### src/rtl/pipe_sub32.sv
// Four-stage pipelined 32-bit subtractor: d = a - b - bi, one 8-bit CLA slice per stage.
// Upper operand bytes ride down the pipe beside the carry; finished low bytes accumulate behind it.
module pipe_sub32 (
  input  logic        clk,
  input  logic        reset_n,
  input  logic        i_valid,
  input  logic        i_hold,
  input  logic [31:0] i_a,
  input  logic [31:0] i_b,
  input  logic        i_bi,
  output logic        o_valid,
  output logic [31:0] o_d,
  output logic        o_bo,
  output logic        o_zero,
  output logic        o_ovf
);

  // 8-bit carry-lookahead slice of x + y + cin; returns {cout, sum}
  function automatic logic [8:0] cla8(input logic [7:0] x, input logic [7:0] y, input logic cin);
    logic [7:0] g;
    logic [7:0] p;
    logic [8:0] c;
    logic       term;
    g    = x & y;
    p    = x ^ y;
    c    = '0;
    c[0] = cin;
    for (int i = 0; i < 8; i++) begin
      term = cin;
      for (int k = 0; k <= i; k++) term = term & p[k];
      c[i+1] = term;
      for (int j = 0; j <= i; j++) begin
        term = g[j];
        for (int k = j + 1; k <= i; k++) term = term & p[k];
        c[i+1] = c[i+1] | term;
      end
    end
    return {c[8], p ^ c[7:0]};
  endfunction

  logic        r1_v, r2_v, r3_v, r4_v;
  logic        r1_c, r2_c, r3_c, r4_c;
  logic [7:0]  r1_d;
  logic [15:0] r2_d;
  logic [23:0] r3_d;
  logic [31:0] r4_d;
  logic [31:8] r1_a, r1_nb;
  logic [31:16] r2_a, r2_nb;
  logic [31:24] r3_a, r3_nb;
  logic        r4_ovf;
  logic        r_o_valid, r_o_bo, r_o_zero, r_o_ovf;
  logic [31:0] r_o_d;

  logic [8:0]  w_s0, w_s1, w_s2, w_s3;
  logic        w_ovf;

  assign w_s0  = cla8(i_a[7:0], ~i_b[7:0], ~i_bi);
  assign w_s1  = cla8(r1_a[15:8], r1_nb[15:8], r1_c);
  assign w_s2  = cla8(r2_a[23:16], r2_nb[23:16], r2_c);
  assign w_s3  = cla8(r3_a[31:24], r3_nb[31:24], r3_c);
  // b[31] is recovered from the inverted copy carried alongside a
  assign w_ovf = (r3_a[31] != ~r3_nb[31]) & (w_s3[7] != r3_a[31]);

  always_ff @(posedge clk or negedge reset_n) begin
    if (!reset_n) begin
      r1_v <= 1'b0; r1_c <= 1'b0; r1_d <= '0; r1_a <= '0; r1_nb <= '0;
      r2_v <= 1'b0; r2_c <= 1'b0; r2_d <= '0; r2_a <= '0; r2_nb <= '0;
      r3_v <= 1'b0; r3_c <= 1'b0; r3_d <= '0; r3_a <= '0; r3_nb <= '0;
      r4_v <= 1'b0; r4_c <= 1'b0; r4_d <= '0; r4_ovf <= 1'b0;
      r_o_valid <= 1'b0; r_o_d <= '0; r_o_bo <= 1'b0; r_o_zero <= 1'b0; r_o_ovf <= 1'b0;
    end else if (!i_hold) begin
      r1_v  <= i_valid;
      r1_c  <= w_s0[8];
      r1_d  <= w_s0[7:0];
      r1_a  <= i_a[31:8];
      r1_nb <= ~i_b[31:8];

      r2_v  <= r1_v;
      r2_c  <= w_s1[8];
      r2_d  <= {w_s1[7:0], r1_d};
      r2_a  <= r1_a[31:16];
      r2_nb <= r1_nb[31:16];

      r3_v  <= r2_v;
      r3_c  <= w_s2[8];
      r3_d  <= {w_s2[7:0], r2_d};
      r3_a  <= r2_a[31:24];
      r3_nb <= r2_nb[31:24];

      r4_v   <= r3_v;
      r4_c   <= w_s3[8];
      r4_d   <= {w_s3[7:0], r3_d};
      r4_ovf <= w_ovf;

      r_o_valid <= r4_v;
      r_o_d     <= r4_d;
      r_o_bo    <= ~r4_c;
      r_o_zero  <= (r4_d == 32'd0);
      r_o_ovf   <= r4_ovf;
    end
  end

  assign o_valid = r_o_valid;
  assign o_d     = r_o_d;
  assign o_bo    = r_o_bo;
  assign o_zero  = r_o_zero;
  assign o_ovf   = r_o_ovf;

endmodule
### config.mk
export PLATFORM = asap7
export DESIGN_NAME = pipe_sub32
export DESIGN_NICKNAME = d
export VERILOG_FILES = /design/src/rtl/pipe_sub32.sv
export SDC_FILE = /design/constraint.sdc
export NUM_CORES = 1
export LEC_CHECK = 0
export BUFFER_PORTS_ARGS = -buffer_cell BUFx2_ASAP7_75t_R
export CORE_MARGIN = 3
export CORE_UTILIZATION = 40
export CORNER = TC
export DETAILED_ROUTE_END_ITERATION = 16
export GPL_TIMING_DRIVEN = 0
export PLACE_DENSITY = 0.72
export SYNTH_ARGS = -nofsm -noshare
export SYNTH_HDL_FRONTEND = slang
export SYNTH_SLANG_ARGS = --single-unit
export TNS_END_PERCENT = 100
### constraint.sdc
# times in ps, capacitances in fF
create_clock -name clk -period 461 [get_ports clk]
set_input_delay 0 -clock clk [delete_from_list [all_inputs] [get_ports clk]]
set_output_delay 0 -clock clk [all_outputs]
set_load 10 [all_outputs]
==> out/metrics.yaml, run 1 <==
cts:
  cts_sinks: 221
  htree_levels: 1
  cts_tree: "built"
  root_buffer: "BUFx4"
  cts.clk_slew.worst_paths_ps: 16
  clockBufferDepth: 3
  worstSkewPairLatency_ps: 95
  cts_made_buffers: 25
layout:
  fill_cells: 1708
  final_cell_mix: "BUFx2, DFFASRHQNx1, TIEHIx1, INVx1, NAND2x1"
  nets: 1711
  final-seq-area_um2: 83.8
  area_growth_pct: 34.5
  multi_input_area_um2: 49.7
  n_antenna_cell: 0
  mostFrequentLayoutCell: "BUFx2"
  drive_gt1_frac: 0.447
route:
  route.detailed.drc: 0
  antenna_left: 0
  drt-initial-drc-count: 163
  routed_wl_mm: 3.17
  m3_length_mm: 1.56
  routedWlPerCell_um: 1.80
  vias: 10237
  first_pass_iters: 4
  viasPerCell: 5.81
  wl_m2_mm: 1.11
  wl_m4_um: 330
critical_path:
  startpoint_type: "flip-flop"
  required_ps: 537
  end_kind: "flip-flop"
  criticalPathCategory: "flip-flop to flip-flop"
  worstPathArrival_ps: 553
  cp_max_fo: 2
die:
  dieArea_um2: 632
  core.rowCount: 70
  start_util: 0.406
  io_pins: 105
  dieHeight_um: 25.1
  die_w_um: 25.1
  core-area_um2: 361
yosys:
  synthCells: 952
  yosysUniqueCellTypes: 19
  synth_area_um2: 147
  syn_area_per_cell_um2: 0.154
  synth_warnings: 1
  yosysSeqAreaShare: 0.572
  ys_seq_elements: 221
grt:
  grt_pass1_wl_mm: 4.99
  grt_max_degree: 82
  overflow: 0
  grt_pass1_vias: 9816
  grt.total_usage: 0.0599
pwr:
  seqPwrFrac: 0.437
  swShare: 0.325
  total_power_mw: 1.59
  combPwrFrac: 0.310
  power_density_nw_per_um2: 8060
  p_int_mw: 1.07
  p_sw_uw: 516
  p_leak_nw: 131
  clkPwrFrac: 0.253
  irDropWorstVdd_v: 0.00254
placed_design:
  port_buffers: 104
  hpwl_mm: 2.22
  place.gp.congestion: 0.532
run_status:
  failed_checks: "setup timing"
  status: "complete, but fails checks"
timing:
  finalSetupTns_ps: -31.6
  fin_crit_ps: 477
  fin_crit_sh: 1.03
  drv_slew: 0
  finalHoldViolations: 0
  grt_setup_unrepaired: "true"
  skew_ps: 6.64
  fin_ws_ps: -15.9
  worst_pin_slew_ps: 188
  final-setup-viol-count: 3
  slew_headroom: 0.413
  max_freq_ghz: 2.10
worst_hold_path:
  hold_class: "primary input to flip-flop"
job:
  drv_cap: 0
[area by class of cell]
cell class | instances | area share
repair buffers | 411 | 0.158
multi-input cells | 485 | 0.252
clock buffers | 39 | 0.0278
plain buffers | 48 | 0.0225
well taps | 140 | 0.0207
clock inverters | 1 | 0.000370
inverters | 197 | 0.0442
flip-flops and latches | 221 | 0.425
tie cells | 221 | 0.0491
[worst max-delay path, cell delays in order, from the launching register on]
cell         delay (ps)
DFFASRHQNx1          59
INVx2                13
FAx1                 24
INVx1                17
FAx1                 22
INVx1                17
FAx1                 22
INVx1                17
FAx1                 22
INVx1                17
FAx1                 22
INVx1                17
FAx1                 23
INVx1                18
FAx1                 23
INVx1                17
FAx1                 61
NAND2x1              20
OA21x2               24
[registers in the layout, summed over array words and instances, names as in the netlist, 8 cells and up]
signal	cells
r3_nb	8
r2_a	16
r1_nb	24
r2_nb	16
r1_a	24
r3_a	8
r2_d	16
o_d	32
r3_d	24
r4_d	32
r1_d	8
[cell usage after synthesis]
cell / number / area share
AND2x2: 68 / 0.041
AND3x1: 3 / 0.0018
AND4x1: 8 / 0.0056
AND5x1: 1 / 0.00080
AO21x1: 34 / 0.020
AO32x1: 1 / 0.00080
AOI21x1: 34 / 0.027
BUFx2: 18 / 0.0090
BUFx3: 21 / 0.013
BUFx4f: 1 / 0.00080
BUFx6f: 8 / 0.0080
DFFASRHQNx1: 221 / 0.57
FAx1: 32 / 0.045
INVx1: 196 / 0.059
INVx2: 1 / 0.00040
NAND2x1: 152 / 0.091
OA21x2: 151 / 0.11
OA31x2: 1 / 0.0015
TIEHIx1: 1 / 0.00030
[metrics by stage]
stage / hold slack (ps) / cell area, um2 / utilization / cells / setup slack [ps]
2_1_floorplan: -21.2 / 156 / - / 1172 / 12.0
3_5_place_dp: -8.10 / 169 / 0.468 / 1419 / -17.7
3_3_place_gp: 23.9 / 168 / 0.465 / 1416 / -15.7
5_1_grt: 3.06 / 197 / 0.545 / 1763 / -44.2
4_1_cts: -12.3 / 196 / 0.544 / 1754 / -22.7
6_report: 6.37 / 197 / 0.545 / 1763 / -15.9
[power groups by stage]
| stage | Sequential (mW) | Combinational [mW] | Clock, mW |
|---|---|---|---|
| 6_report | 0.695 | 0.492 | 0.401 |
| 3_5_place_dp | 0.706 | 0.437 | 0 |
| 2_1_floorplan | 0.696 | 0.355 | 0 |
| 3_3_place_gp | 0.708 | 0.430 | 0 |
| 5_1_grt | 0.700 | 0.519 | 0.422 |
| 4_1_cts | 0.695 | 0.491 | 0.405 |
[timing repair]
item                                    in CTS  in global routing
pin swaps                                    6                  3
endpoints found under the setup margin       3                  3
hold endpoints to repair                   371                  9
hold buffers                               293                  9
setup buffers                                2                  0
resized for setup                            5                  1
[path summary, 6_finish.rpt]
check | from | endpoint | slack, ps | cells past startpoint
max in group asynchronous | reset_n | r2_a[24] | 340 | 9
worst max-delay path | r1_a[8] | r2_d[15] | -16 | 18
worst min-delay path | i_hold | o_bo | 6 | 5
min in group asynchronous | reset_n | o_d[5] | 14 | 8
worst max register to register | r1_a[8] | r2_d[15] | -16 | 18
worst min register to register | r1_d[0] | r2_d[0] | 55 | 1
[metal layers]
layer	share of wire	vias up	GRT usage
M1	-	3900	-
M4	0.10	132	0.0164
M2	0.35	5637	0.130
M3	0.49	568	0.123
M6	0	0	0
M7	0	-	0
M5	0.055	0	0.0220
[cells by family (layout without fill, tap and decap cells)]
logic type / Yosys count / in the layout / synth area share
AND/OR/NAND/NOR: 232 / 232 / 0.139
AO/OA/AOI/OAI: 221 / 221 / 0.155
buffers and inverters: 245 / 696 / 0.0891
flip-flops: 221 / 221 / 0.572
other: 1 / 221 / 0.000298
adder cells (fa/ha/maj): 32 / 32 / 0.0446
Power figures use the tool's default switching activity.
==> inputs of run 2 (changes only) <==
PLACE_DENSITY = 0.65   (was 0.72)
clock period = 437 ps   (was 461 ps; I/O delays follow)
==> run 2 against run 1 <==
Against the previous run:
- the run still ends with setup timing unresolved
- largest cell class unchanged
- register-to-register slack worse by 26 ps
- sequential power increased by 5.3%
- critical path depth unchanged
- critical endpoint is now r3_d[23]
==> out/metrics.yaml, run 2 (synthesis results as in run 1) <==
cts:
  cts.clk_slew.worst_paths_ps: 16
  cts_tree: "built"
  worstSkewPairLatency_ps: 98
  cts_made_buffers: 26
  root_buffer: "BUFx4"
  clockBufferDepth: 3
  cts_sinks: 221
  htree_levels: 1
worst_hold_path:
  hold_path_depth: 8
  hold_class: "primary input to flip-flop"
grt:
  overflow: 0
  grt_max_degree: 74
  grt_pass1_vias: 9754
  grt_pass1_wl_mm: 5.11
  grt.total_usage: 0.0615
die:
  dieArea_um2: 632
  core-area_um2: 361
  start_util: 0.406
  io_pins: 105
  core.rowCount: 70
  dieHeight_um: 25.1
  die_w_um: 25.1
critical_path:
  startpoint_type: "flip-flop"
  worstPathArrival_ps: 555
  criticalPathCategory: "flip-flop to flip-flop"
  slowest_delay_ps: 59
  crit_slowest_cell: "DFFASRHQNx1"
  ff2ff_path_depth: 18
  required_ps: 513
  path_cells: "INVx1 -> FAx1 -> INVx1 -> FAx1 -> INVx1 -> FAx1 -> INVx1 -> FAx1 -> INVx1 -> FAx1 -> INVx1 -> FAx1 -> INVx1 -> FAx1 -> INVx1 -> FAx1 -> NAND2x1 -> OA21x2"
  end_kind: "flip-flop"
  cp_max_fo: 2
layout:
  final_util: 0.550
  drive_gt1_frac: 0.451
  final_cell_mix: "BUFx2, DFFASRHQNx1, TIEHIx1, INVx1, NAND2x1"
  mostFrequentLayoutCell: "BUFx2"
  n_antenna_cell: 0
  fin_area_um2: 199
  fill_cells: 1843
  area_growth_pct: 35.6
  nets: 1723
timing:
  skew_ps: 6.92
  hold_slack_ps: 4.68
  fin_ws_ps: -42.1
  finalHoldViolations: 0
  fin_crit_sh: 1.10
  drv_slew: 0
  grt_setup_unrepaired: "true"
  worst_pin_slew_ps: 127
  fin_crit_ps: 479
  slew_headroom: 0.602
  final-setup-viol-count: 5
  max_freq_ghz: 2.09
route:
  route.detailed.drc: 0
  wl_m2_mm: 1.21
  routedWlPerCell_um: 1.85
  viasPerCell: 5.73
  routed_wl_mm: 3.29
  m3_length_mm: 1.60
  drt-initial-drc-count: 156
  wl_m4_um: 325
  first_pass_iters: 4
  vias: 10207
  antenna_left: 0
job:
  drv_cap: 0
run_status:
  status: "complete, but fails checks"
  failed_checks: "setup timing"
pwr:
  power_density_nw_per_um2: 8680
  p_leak_nw: 133
  total_power_mw: 1.72
  irDropWorstVdd_v: 0.00255
placed_design:
  post-place-ws_ps: -39.9
  port_buffers: 104
  place_area_um2: 169
  place.gp.congestion: 0.538
  hpwl_mm: 2.24
[run 2: cell types whose count changed in the layout (fill, tap and decap cells not counted), moves of 2 or more]
cell and change:
BUFx2 +12, INVx1 +3, INVx2 -3, BUFx10 +3, BUFx3 +2
[run 2: layout make-up]
type / count / area [um2] / area share
Tap cell: 140 / 4.08 / 0.0205
Sequential cell: 221 / 83.8 / 0.422
Inverter: 197 / 8.68 / 0.0437
Clock buffer: 45 / 6.31 / 0.0318
Buffer: 48 / 4.43 / 0.0223
Tie cell: 221 / 9.67 / 0.0486
Clock inverter: 1 / 0.117 / 0.000587
Timing Repair Buffer: 422 / 32.0 / 0.161
Multi-Input combinational cell: 485 / 49.7 / 0.250
[run 2: what timing repair did]
| action | in CTS | in global routing |
|---|---|---|
| pin swaps | 5 | 8 |
| setup endpoints to repair | 6 | 10 |
| resized for setup | 2 | 0 |
| hold buffers | 294 | 17 |
| hold endpoints to repair | 285 | 17 |
| setup buffers | 2 | 2 |
[run 2: final timing paths]
path,startpoint,end,slack (ps)
min,i_b[19],r1_nb[19],5
min reg2reg,r2_d[0],r3_d[0],53
max in group asynchronous,reset_n,r1_a[27],228
max reg2reg,r2_a[16],r3_d[23],-42
max,r2_a[16],r3_d[23],-42
min in group asynchronous,reset_n,o_d[29],12
[run 2: power breakdown]
group | internal (mW) | total (mW) | leakage (nW) | switching, mW
logic | 0.235 | 0.522 | 83.0 | 0.287
clock network | 0.266 | 0.470 | 8.36 | 0.205
registers | 0.668 | 0.732 | 41.2 | 0.0645
[run 2: critical path: cells and delay by family (launching register included)]
| family | cells | cell delay (ps) |
|---|---|---|
| fa+ha+maj | 8 | 214 |
| simple gates | 1 | 17 |
| flops | 1 | 59 |
| compound gates | 1 | 24 |
| buf+inv | 8 | 142 |
[run 2: layer usage]
layer,GRT usage,share of wire,up-vias
M7,0,0,-
M6,0,0,0
M5,0.0201,0.046,4
M4,0.0187,0.099,112
M3,0.125,0.49,529
M2,0.135,0.37,5630
M1,-,-,3932
[run 2: per-stage QoR]
stage | TNS (ps) | cells
after floorplan | -15.1 | 1172
after global placement | -103 | 1416
after detailed placement | -114 | 1419
after CTS | -139 | 1761
after global routing | -305 | 1780
final | -123 | 1780
==> inputs of run 3 (changes only) <==
SETUP_SLACK_MARGIN = 15.0   (was unset)
==> run 3 against run 2 <==
Against the previous run:
- via count increased by 0.42%
- count of clock-buffer cells in the layout increased by 3
- largest cell class unchanged
- fmax decreased by 0.53%
- final area increased by 0.23%
- sequential power about the same
- first-iteration DRC count increased by 8.3%
- the flow still finishes with violations (setup timing)
- flip-flop and latch count unchanged
==> out/metrics.yaml, run 3 (synthesis results as in run 1) <==
worst_hold_path:
  hold_class: "primary input to asynchronous set/reset pin"
run_status:
  status: "complete, but fails checks"
  failed_checks: "setup timing"
route:
  wl_m4_um: 306
  viasPerCell: 5.76
  antenna_left: 0
  drt-initial-drc-count: 169
  vias: 10250
  routedWlPerCell_um: 1.83
  first_pass_iters: 4
  m3_length_mm: 1.64
  wl_m2_mm: 1.20
  routed_wl_mm: 3.26
  route.detailed.drc: 0
layout:
  area_growth_pct: 35.9
  final_util: 0.551
  drive_gt1_frac: 0.451
  fin_area_um2: 199
  mostFrequentLayoutCell: "BUFx2"
  final_cell_mix: "BUFx2, DFFASRHQNx1, TIEHIx1, INVx1, NAND2x1"
  n_antenna_cell: 0
  nets: 1719
  stdcell_count: 1778
grt:
  overflow: 0
  grt_pass1_vias: 9831
  grt_max_degree: 76
  grt.total_usage: 0.0613
  grt_pass1_wl_mm: 5.09
die:
  dieHeight_um: 25.1
  core-area_um2: 361
  start_util: 0.406
  die_w_um: 25.1
  dieArea_um2: 632
  core.rowCount: 70
  io_pins: 105
timing:
  skew_ps: 7.90
  fin_crit_ps: 482
  final-setup-viol-count: 3
  fin_ws_ps: -44.6
  slew_headroom: 0.488
  drv_slew: 0
  max_freq_ghz: 2.08
  worst_pin_slew_ps: 164
  grt_setup_unrepaired: "true"
  fin_crit_sh: 1.10
  finalHoldViolations: 0
cts:
  cts.clk_slew.worst_paths_ps: 16
  root_buffer: "BUFx4"
  cts_sinks: 221
  cts_made_buffers: 26
  worstSkewPairLatency_ps: 98
  htree_levels: 1
  clockBufferDepth: 3
  cts_tree: "built"
critical_path:
  worstPathArrival_ps: 560
  criticalPathCategory: "flip-flop to flip-flop"
  startpoint_type: "flip-flop"
  worst-r2r-setup-slack_ps: -45
  end_kind: "flip-flop"
  required_ps: 515
  cp_max_fo: 2
placed_design:
  port_buffers: 104
  hpwl_mm: 2.24
  place.gp.congestion: 0.537
  post-place-ws_ps: -38.5
  dp.cells: 1419
  place_area_um2: 169
pwr:
  power_density_nw_per_um2: 8830
  p_leak_nw: 133
  total_power_mw: 1.76
  irDropWorstVdd_v: 0.00252
job:
  drv_cap: 0
==> run 3: cell count changes in the layout (fill, tap and decap cells not counted) <==
cell	change
BUFx2	-8
BUFx8	+10
INVx2	+1
BUFx10	-3
INVx6	-1
INVx1	-1
==> run 3: worst paths after layout <==
check                        start       end  cells after the start
min reg2reg                   r2_v      r3_v                      1
max                           r1_c  r2_d[15]                     18
max reg2reg                   r1_c  r2_d[15]                     18
max in group asynchronous  reset_n      r2_v                     10
min in group clk           i_a[24]  r1_a[24]                      7
min                        reset_n    o_zero                      7
==> run 3: repair_timing <==
item,CTS,global route
hold buffers,295,12
cloned,0,0
setup buffers,3,1
hold endpoints to repair,314,12
pin swaps,7,3
gates resized for setup,3,0
setup endpoints to repair,9,10
==> run 3: critical path, cell delays in order (launching register included) <==
cell         delay, ps
DFFASRHQNx1         59
INVx2               13
FAx1                22
INVx1               17
FAx1                22
INVx1               17
FAx1                23
INVx1               18
FAx1                23
INVx1               17
FAx1                23
INVx1               17
FAx1                23
INVx1               17
FAx1                23
INVx1               18
FAx1                64
NAND2x1             21
OA21x2              24
==> run 3: area by class of cell <==
cell class	count	area, um2
tie	221	9.67
clock buffer	48	7.16
sequential	221	83.8
buffer	48	4.43
fill	1841	162
tap	140	4.08
multi-input combinational	485	49.7
inverter	197	8.69
timing repair buffer	418	31.7
==> run 3: stage by stage <==
step | hold WS, ps | TNS (ps)
after CTS | -13.7 | -119
after floorplan | -21.2 | -15.1
after global placement | 23.8 | -105
final | 4.65 | -114
after detailed placement | 0.305 | -110
after global routing | 0.404 | -247
==> run 3: where the power goes <==
part | switching [mW] | leakage [nW] | internal [mW]
clock network | 0.203 | 9.40 | 0.302
registers | 0.0653 | 41.2 | 0.668
logic | 0.286 | 82.7 | 0.234
total | 0.555 | 133 | 1.20
==> run 3: per-layer routing <==
layer  vias up  global-route usage  share of wire
M5           2              0.0160          0.035
M4          88              0.0176          0.094
M6           0                   0              0
M7           -                   0              0
M1        3923                   -              -
M3         522               0.130           0.50
M2        5715               0.133           0.37
